==> src/rtl/bilinear_neighbor_fetch.sv <==
// Fetches the 2x2 source neighbourhood of one output pixel for bilinear_calculation.
// Optional EDGE_CLAMP_EN clamps x+1 / y+1 to the last source column / row.
module bilinear_neighbor_fetch #(
    parameter int DATA_W  = 16,
    parameter int COORD_W = 16,
    parameter int COEF_W  = 17
) (
    input  logic               vin_clk,
    input  logic               rst,
    input  logic               frame_sync_n,
    input  logic [COORD_W-1:0] vin_xres,
    input  logic [COORD_W-1:0] vin_yres,
    input  logic               coo_valid,
    output logic               coo_ready,
    input  logic [COORD_W-1:0] coordinate_x,
    input  logic [COORD_W-1:0] coordinate_y,
    input  logic [COEF_W-1:0]  coefficient1,
    input  logic [COEF_W-1:0]  coefficient2,
    input  logic [COEF_W-1:0]  coefficient3,
    input  logic [COEF_W-1:0]  coefficient4,
    output logic               mem_rd_req,
    input  logic               mem_rd_gnt,
    output logic [31:0]        mem_rd_addr,
    input  logic               mem_rd_valid,
    input  logic [DATA_W-1:0]  mem_rd_data,
    output logic               fetch_valid,
    input  logic               fetch_ready,
    output logic [DATA_W-1:0]  doutbx,
    output logic [DATA_W-1:0]  doutbx1,
    output logic [DATA_W-1:0]  doutby,
    output logic [DATA_W-1:0]  doutby1,
    output logic [COEF_W-1:0]  cal_coefficient1,
    output logic [COEF_W-1:0]  cal_coefficient2,
    output logic [COEF_W-1:0]  cal_coefficient3,
    output logic [COEF_W-1:0]  cal_coefficient4
);

    typedef enum logic [1:0] {S_IDLE, S_REQ, S_WAIT, S_OUT} state_t;

    localparam logic [COORD_W-1:0] C_ONE = COORD_W'(1);

    state_t              r_state;
    state_t              w_next;
    logic [1:0]          r_idx;
    logic [2:0]          r_nbeat;
    logic [2:0]          r_cnt;
    logic [COORD_W-1:0]  r_x;
    logic [COORD_W-1:0]  r_y;
    logic [COORD_W-1:0]  w_x1;
    logic [COORD_W-1:0]  w_y1;
    logic [COORD_W-1:0]  w_col;
    logic [COORD_W-1:0]  w_row;
    logic [15:0]         w_col16;
    logic [15:0]         w_row16;
    logic                w_acc;
    logic                w_gnt;
    logic                w_ret;
    logic                w_beat;
    logic [2:0]          w_nbeat_nx;

`ifdef EDGE_CLAMP_EN
    assign w_x1 = (r_x >= vin_xres - C_ONE) ? vin_xres - C_ONE : r_x + C_ONE;
    assign w_y1 = (r_y >= vin_yres - C_ONE) ? vin_yres - C_ONE : r_y + C_ONE;
`else
    logic w_unused_res;
    assign w_unused_res = ^{vin_xres, vin_yres};
    assign w_x1 = r_x + C_ONE;
    assign w_y1 = r_y + C_ONE;
`endif

    // idx bit 0 selects the right column, bit 1 the lower row
    assign w_col   = r_idx[0] ? w_x1 : r_x;
    assign w_row   = r_idx[1] ? w_y1 : r_y;
    assign w_col16 = 16'(w_col);
    assign w_row16 = 16'(w_row);
    assign mem_rd_addr = mem_rd_req ? {w_row16, w_col16[13:0], 2'b00} : 32'd0;

    assign w_acc  = coo_valid && coo_ready;
    assign w_gnt  = mem_rd_req && mem_rd_gnt;
    assign w_ret  = mem_rd_valid && (r_cnt != 3'd0);
    // beats arriving after an abort only count down the outstanding counter
    assign w_beat = w_ret && frame_sync_n &&
                    ((r_state == S_REQ) || (r_state == S_WAIT));
    assign w_nbeat_nx = r_nbeat + {2'b00, w_beat};

    always_ff @(posedge vin_clk) begin
        if (rst) r_state <= S_IDLE;
        else     r_state <= w_next;
    end

    always_comb begin
        w_next      = r_state;
        coo_ready   = 1'b0;
        mem_rd_req  = 1'b0;
        fetch_valid = 1'b0;
        unique case (r_state)
            S_IDLE: begin
                coo_ready = !rst && frame_sync_n && (r_cnt == 3'd0);
                if (coo_valid && coo_ready) w_next = S_REQ;
            end
            S_REQ: begin
                mem_rd_req = 1'b1;
                if (mem_rd_gnt && (r_idx == 2'd3))
                    w_next = (w_nbeat_nx == 3'd4) ? S_OUT : S_WAIT;
            end
            S_WAIT: begin
                if (w_nbeat_nx == 3'd4) w_next = S_OUT;
            end
            S_OUT: begin
                fetch_valid = 1'b1;
                if (fetch_ready) w_next = S_IDLE;
            end
            default: w_next = S_IDLE;
        endcase
        if (!frame_sync_n) w_next = S_IDLE;
    end

    always_ff @(posedge vin_clk) begin
        if (rst) begin
            r_idx            <= '0;
            r_nbeat          <= '0;
            r_cnt            <= '0;
            r_x              <= '0;
            r_y              <= '0;
            doutbx           <= '0;
            doutbx1          <= '0;
            doutby           <= '0;
            doutby1          <= '0;
            cal_coefficient1 <= '0;
            cal_coefficient2 <= '0;
            cal_coefficient3 <= '0;
            cal_coefficient4 <= '0;
        end else begin
            unique case (1'b1)
                (w_gnt && !w_ret): r_cnt <= r_cnt + 3'd1;
                (!w_gnt && w_ret): r_cnt <= r_cnt - 3'd1;
                default: ;
            endcase
            if (w_acc) begin
                r_idx            <= '0;
                r_nbeat          <= '0;
                r_x              <= coordinate_x;
                r_y              <= coordinate_y;
                cal_coefficient1 <= coefficient1;
                cal_coefficient2 <= coefficient2;
                cal_coefficient3 <= coefficient3;
                cal_coefficient4 <= coefficient4;
            end
            if (w_gnt) r_idx <= r_idx + 2'd1;
            if (w_beat) begin
                r_nbeat <= w_nbeat_nx;
                unique case (r_nbeat[1:0])
                    2'd0: doutbx  <= mem_rd_data;
                    2'd1: doutbx1 <= mem_rd_data;
                    2'd2: doutby  <= mem_rd_data;
                    default: doutby1 <= mem_rd_data;
                endcase
            end
        end
    end

endmodule
==> config.mk <==
export PLATFORM = asap7
export DESIGN_NAME = bilinear_neighbor_fetch
export DESIGN_NICKNAME = d
export VERILOG_FILES = /design/src/rtl/bilinear_neighbor_fetch.sv
export SDC_FILE = /design/constraint.sdc
export NUM_CORES = 1
export LEC_CHECK = 0
export BUFFER_PORTS_ARGS = -buffer_cell BUFx4_ASAP7_75t_R
export CAP_MARGIN = 20
export CORE_MARGIN = 1
export CORE_UTILIZATION = 30
export CORNER = WC
export CTS_BUF_LIST = BUFx8_ASAP7_75t_R
export DETAILED_ROUTE_END_ITERATION = 10
export PLACE_DENSITY = 0.58
export REMOVE_ABC_BUFFERS = 1
export SYNTH_ARGS = -nofsm -noshare
export SYNTH_HDL_FRONTEND = slang
export SYNTH_SLANG_ARGS = --single-unit
==> constraint.sdc <==
# times in ps, capacitances in fF
create_clock -name vin_clk -period 1640 [get_ports vin_clk]
set_input_delay 328 -clock vin_clk [delete_from_list [all_inputs] [get_ports vin_clk]]
set_output_delay 328 -clock vin_clk [all_outputs]
set_load 1 [all_outputs]
# Word level (Yosys, flattened, before mapping)
# Cells that the tools add are included.
# totals
regBits,172
out_inout_bits,167
wordCells,79
# classes
n_addsub,6
eq_ne,11
mux,17
n_bitwise,2
reduce_logical,29
# op_table
op,n
$mux W32,1
$add A16 B1 Y16 const B,1
$mux W16,1
$add A14 B1 Y14 const B,1
$mux W14,1
$mux W2,6
$logic_and A1 B1 Y1,11
$eq A2 B2 Y1 const B,4
$pmux W2 S4,1
$reduce_and A2 Y1,4
$mux W3,2
$pmux W3 S2,1
$reduce_bool A2 Y1,3
$eq A2 B1 Y1 const B,2
$logic_not A2 Y1,2
$mux W1,4
$ne A2 B1 Y1 const B,2
$ne A2 B2 Y1 const B,2
$reduce_and A4 Y1,1
$add A3 B1 Y3,1
$add A3 B1 Y3 const B,1
$eq A3 B3 Y1 const B,1
$logic_not A1 Y1,3
$logic_not A3 Y1,1
other kinds (7),8

# Longest topological paths before layout
# logic_depth
depth_word,9
depth_mapped,9
depth_no_buf,5

# Least setup slack after synthesis
# No wires, ideal clock.
# synth_path
kind,reg-to-output
startpoint,register r_idx[0]
endpoint,output port mem_rd_addr[15]
arrival_ps,459.1
t_required_ps,1312.0
setup_slack_ps,852.9
path_stages_with_launch,7
path_buffers,1
path_cell_list,DFFHQNx1 BUFx6f OR5x2 OR5x1 OR4x1 XOR2x2 AND2x4
# synth_between
elab_chain_len,2
# synth_lines
element,line_no,text
from (decl),44,logic [1:0] r_idx;
from (signal assigned),149,if (w_gnt) r_idx <= r_idx + 2'd1;
$mux W14,72,assign w_col = r_idx[0] ? w_x1 : r_x;
$mux W32,76,"assign mem_rd_addr = mem_rd_req ? {w_row16, w_col16[13:0], 2'b00} : 32'd0;"
to (decl),23,"output logic [31:0] mem_rd_addr,"
# Every way passes these cells.

# Final worst setup path
# layout_path
startpoint,register r_idx[1]
endpoint,output port mem_rd_addr[29]
# layout_between
elab_chain_len,2
# layout_lines
element,line_no,text
$mux W16,73,assign w_row = r_idx[1] ? w_y1 : r_y;
$mux W32,76,
# Every way passes these cells.

==> summary.json <==
{
  "drt_iter0_drc": {"value": 153},
  "layout.cell_area.non_filler": {"value": 143, "unit": "µm²"},
  "route.detailed.drc": {"value": 0},
  "yosysWarningCount": {"value": 1},
  "clk-insertion-delay-late": {"value": 95, "unit": "ps"},
  "synth_area": {"value": 121, "unit": "µm²"},
  "cp.arrival": {"value": 638, "unit": "ps"},
  "drt-pass1-iter-count": {"value": 4},
  "synth_fa_ha_area_share": {"value": 0, "unit": "%"},
  "worst_slew_margin_rel": {"value": 26.2, "unit": "%"},
  "netlist.top_cell.by_area": {"value": "DFFHQNx1"},
  "synth_area_per_cell": {"value": 0.120, "unit": "µm²"},
  "ys_dominant_reg_cell": {"value": "DFFHQNx1"},
  "fmaxAchievable": {"value": 1040, "unit": "MHz"},
  "synthSimpleGateAreaFrac": {"value": 20.7, "unit": "%"},
  "cts_root_buffer": {"value": "BUFx8"},
  "power_density": {"value": 1480, "unit": "nW/µm²"},
  "worst_setup_hold_path_clk_slew": {"value": 27, "unit": "ps"},
  "dpl-instance-area": {"value": 138, "unit": "µm²"},
  "chipWidth": {"value": 22.1, "unit": "µm"},
  "final_util": {"value": 35.8, "unit": "%"},
  "tritoncts": {"value": "done"},
  "largest_net_degree_at_the_start_of_global_routing": {"value": 101},
  "syn_to_final_growth": {"value": 18.6, "unit": "%"},
  "grt_pass1_wl": {"value": 4.17, "unit": "mm"},
  "rsz0062_at_grt": {"value": "false"},
  "htree_num_levels": {"value": 4},
  "grt_remaining_overflow": {"value": 0},
  "sum_of_net_half_perimeters_after_detailed_placement": {"value": 1.92, "unit": "mm"},
  "timing.critical_path.fanout_max": {"value": 12},
  "static-leakage-power": {"value": 2.34, "unit": "µW"},
  "hold_violations": {"value": 0},
  "synth_xor_area_share": {"value": 1.21, "unit": "%"},
  "synthDistinctLibCells": {"value": 31},
  "area_of_the_multi_input_gates": {"value": 47.8, "unit": "µm²"},
  "total_routed_wirelength": {"value": 2.75, "unit": "mm"},
  "status": {"value": "finished, final reports clean"},
  "place_worst_setup_slack": {"value": 702, "unit": "ps"},
  "cts_sinks": {"value": 172},
  "yosys-top-cells-count": {"value": "209 x BUFx2, 172 x DFFHQNx1, 164 x OA211x2"},
  "core-area": {"value": 400, "unit": "µm²"},
  "startpoint_type": {"value": "flop"},
  "timing.final.crit_share": {"value": 58.9, "unit": "%"},
  "fp.dieH": {"value": 22.1, "unit": "µm"},
  "synth-seq-area-share": {"value": 41.5, "unit": "%"},
  "detailroute.via_count": {"value": 8190},
  "synthesis.instances": {"value": 1012},
  "hold_buffers": {"value": 0},
  "min_period": {"value": 966, "unit": "ps"},
  "io_pins": {"value": 322},
  "ctsResizeCount": {"value": 0},
  "timing_worst_slew_pin_value": {"value": 236, "unit": "ps"},
  "timing.setup.critical_path_class": {"value": "reg2out"},
  "grt.total_usage": {"value": 6.81, "unit": "%"},
  "ys_seq_elements": {"value": 172},
  "synthTopCellsByArea": {"value": "DFFHQNx1 41%, OA211x2 16%, BUFx2 13%, NAND2x1 7.5%, OR2x2 6.6%"},
  "drtAntennaViolNets": {"value": 0},
  "route.detailed.vias_per_inst": {"value": 6.50},
  "hold_path.class": {"value": "reg2reg"},
  "tns": {"value": 0, "unit": "ps"},
  "drive_gt1_share": {"value": 54.6, "unit": "%"},
  "avgRoutedWirePerCell": {"value": 2.18, "unit": "µm"},
  "post-cts-setup-buffer-count": {"value": 0},
  "tritoncts.num_buffers": {"value": 17},
  "crit_required": {"value": 1312, "unit": "ps"},
  "number_of_global_route_vias_before_repair": {"value": 7715},
  "port-buffer-count": {"value": 285},
  "buffer_depth_of_the_longest_clock_path": {"value": 2},
  "crit_path_end_kind": {"value": "output port"},
  "synth_async_sr_flop_share": {"value": 0, "unit": "%"},
  "synth_comb_area_leader": {"value": "simple AND/OR/NAND/NOR gates"},
  "finalSetupViolations": {"value": 0},
  "synth_top_area_share": {"value": 41.5, "unit": "%"},
  "power.ir.vdd_worst": {"value": 0.545, "unit": "mV"},
  "synth.most_common_cell": {"value": "BUFx2"},
  "finalWeightedCongestion": {"value": 0.550},
  "slew_viol_final": {"value": 0},
  "final.setup_skew": {"value": 6.68, "unit": "ps"},
  "fin_nets": {"value": 1254},
  "worst_slack": {"value": 674, "unit": "ps"},
  "floorplan.die_area": {"value": 487, "unit": "µm²"},
  "n_antenna_cell": {"value": 0},
  "fraction_of_the_mapped_netlist_area_in_compound_gates": {"value": 17.7, "unit": "%"},
  "max_cap_viol_count": {"value": 0},
  "floorplan.rows": {"value": 74},
  "fillCellCount": {"value": 1922},
  "floorplan.initialDensity": {"value": 30.2, "unit": "%"},
  "regArea": {"value": 50.2, "unit": "µm²"}
}
per-layer routing:
| metal | share of wire, % | track usage, % | wire (µm) | vias to the layer above |
|---|---|---|---|---|
| M7 | 0 | 0 | 0 | - |
| M6 | 0 | 0 | 0 | 0 |
| M5 | 5.1 | 2.55 | 139 | 0 |
| M4 | 14 | 5.26 | 395 | 153 |
| M3 | 42 | 11.6 | 1140 | 488 |
| M2 | 39 | 14.6 | 1070 | 4257 |
| M1 | - | - | - | 3292 |
report_power, final:
part	switching [µW]	total, µW	internal, µW
Combinational	11.4	33.8	20.6
Clock	37.6	71.3	33.7
Sequential	2.73	107	104
Total	51.8	213	159
path summary, 6_finish.rpt:
check | from | end | slack (ps) | cells after the start
setup / recovery | r_idx[1] | mem_rd_addr[29] | 674 | 6
hold / removal | doutby1[4] | doutby1[4] | 114 | 2
setup reg to reg | r_state[1] | doutbx1[9] | 1104 | 6
hold reg to reg | doutby1[4] | doutby1[4] | 114 | 2
final cells by class:
cell class | count | area share (%)
sequential | 172 | 35.0
multi-input combinational | 472 | 33.3
timing repair buffer | 293 | 21.1
inverter | 141 | 4.33
tap | 148 | 3.01
clock buffer | 19 | 2.32
clock inverter | 13 | 0.925
tie | 2 | 0.0610
flip-flops by register name, summed over array words and instances, names as in the netlist:
register,cells
doutby,16
doutby1,16
doutbx1,16
r_x,14
r_idx,2
r_y,16
cal_coefficient3,17
r_state,2
r_cnt,3
r_nbeat,3
cal_coefficient4,17
cal_coefficient2,17
cal_coefficient1,17
doutbx,16
kinds of logic (layout without fill, tap and decap cells):
| logic type | Yosys count | count (layout) |
|---|---|---|
| AO/OA/AOI/OAI | 184 | 184 |
| XOR/XNOR | 9 | 9 |
| buffers and inverters | 367 | 466 |
| flip-flops | 172 | 172 |
| other | 1 | 2 |
| AND/OR/NAND/NOR | 279 | 279 |
through the flow:
step,hold slack [ps],power [µW],instances
floorplan,113,131,787
global placement,114,145,1227
detailed placement,114,145,1227
CTS,115,215,1259
global route,118,220,1260
finish,114,213,1260
critical path, cell delays in order (launching register included):
cell,delay (ps)
DFFHQNx1,119
OR5x1,98
OR4x1,116
OR4x1,87
XOR2x2,58
AND2x2,28
BUFx4,35
cell usage in the layout (no fill, tap or decap), drive strengths merged, types with 3 or more instances in the layout:
cell type and instances:
OR2 91, AND3 35, AND4 3, XNOR2 3, AND2 9, AO21 3
BUF 312, DFFHQN 172, INV 153, OR4 7, OAI21 9, XOR2 6
NAND2 104, OR3 19, OA21 4, OA211 164, NOR2 4, OR5 5
No activity file was read; power rests on OpenSTA's default activity.
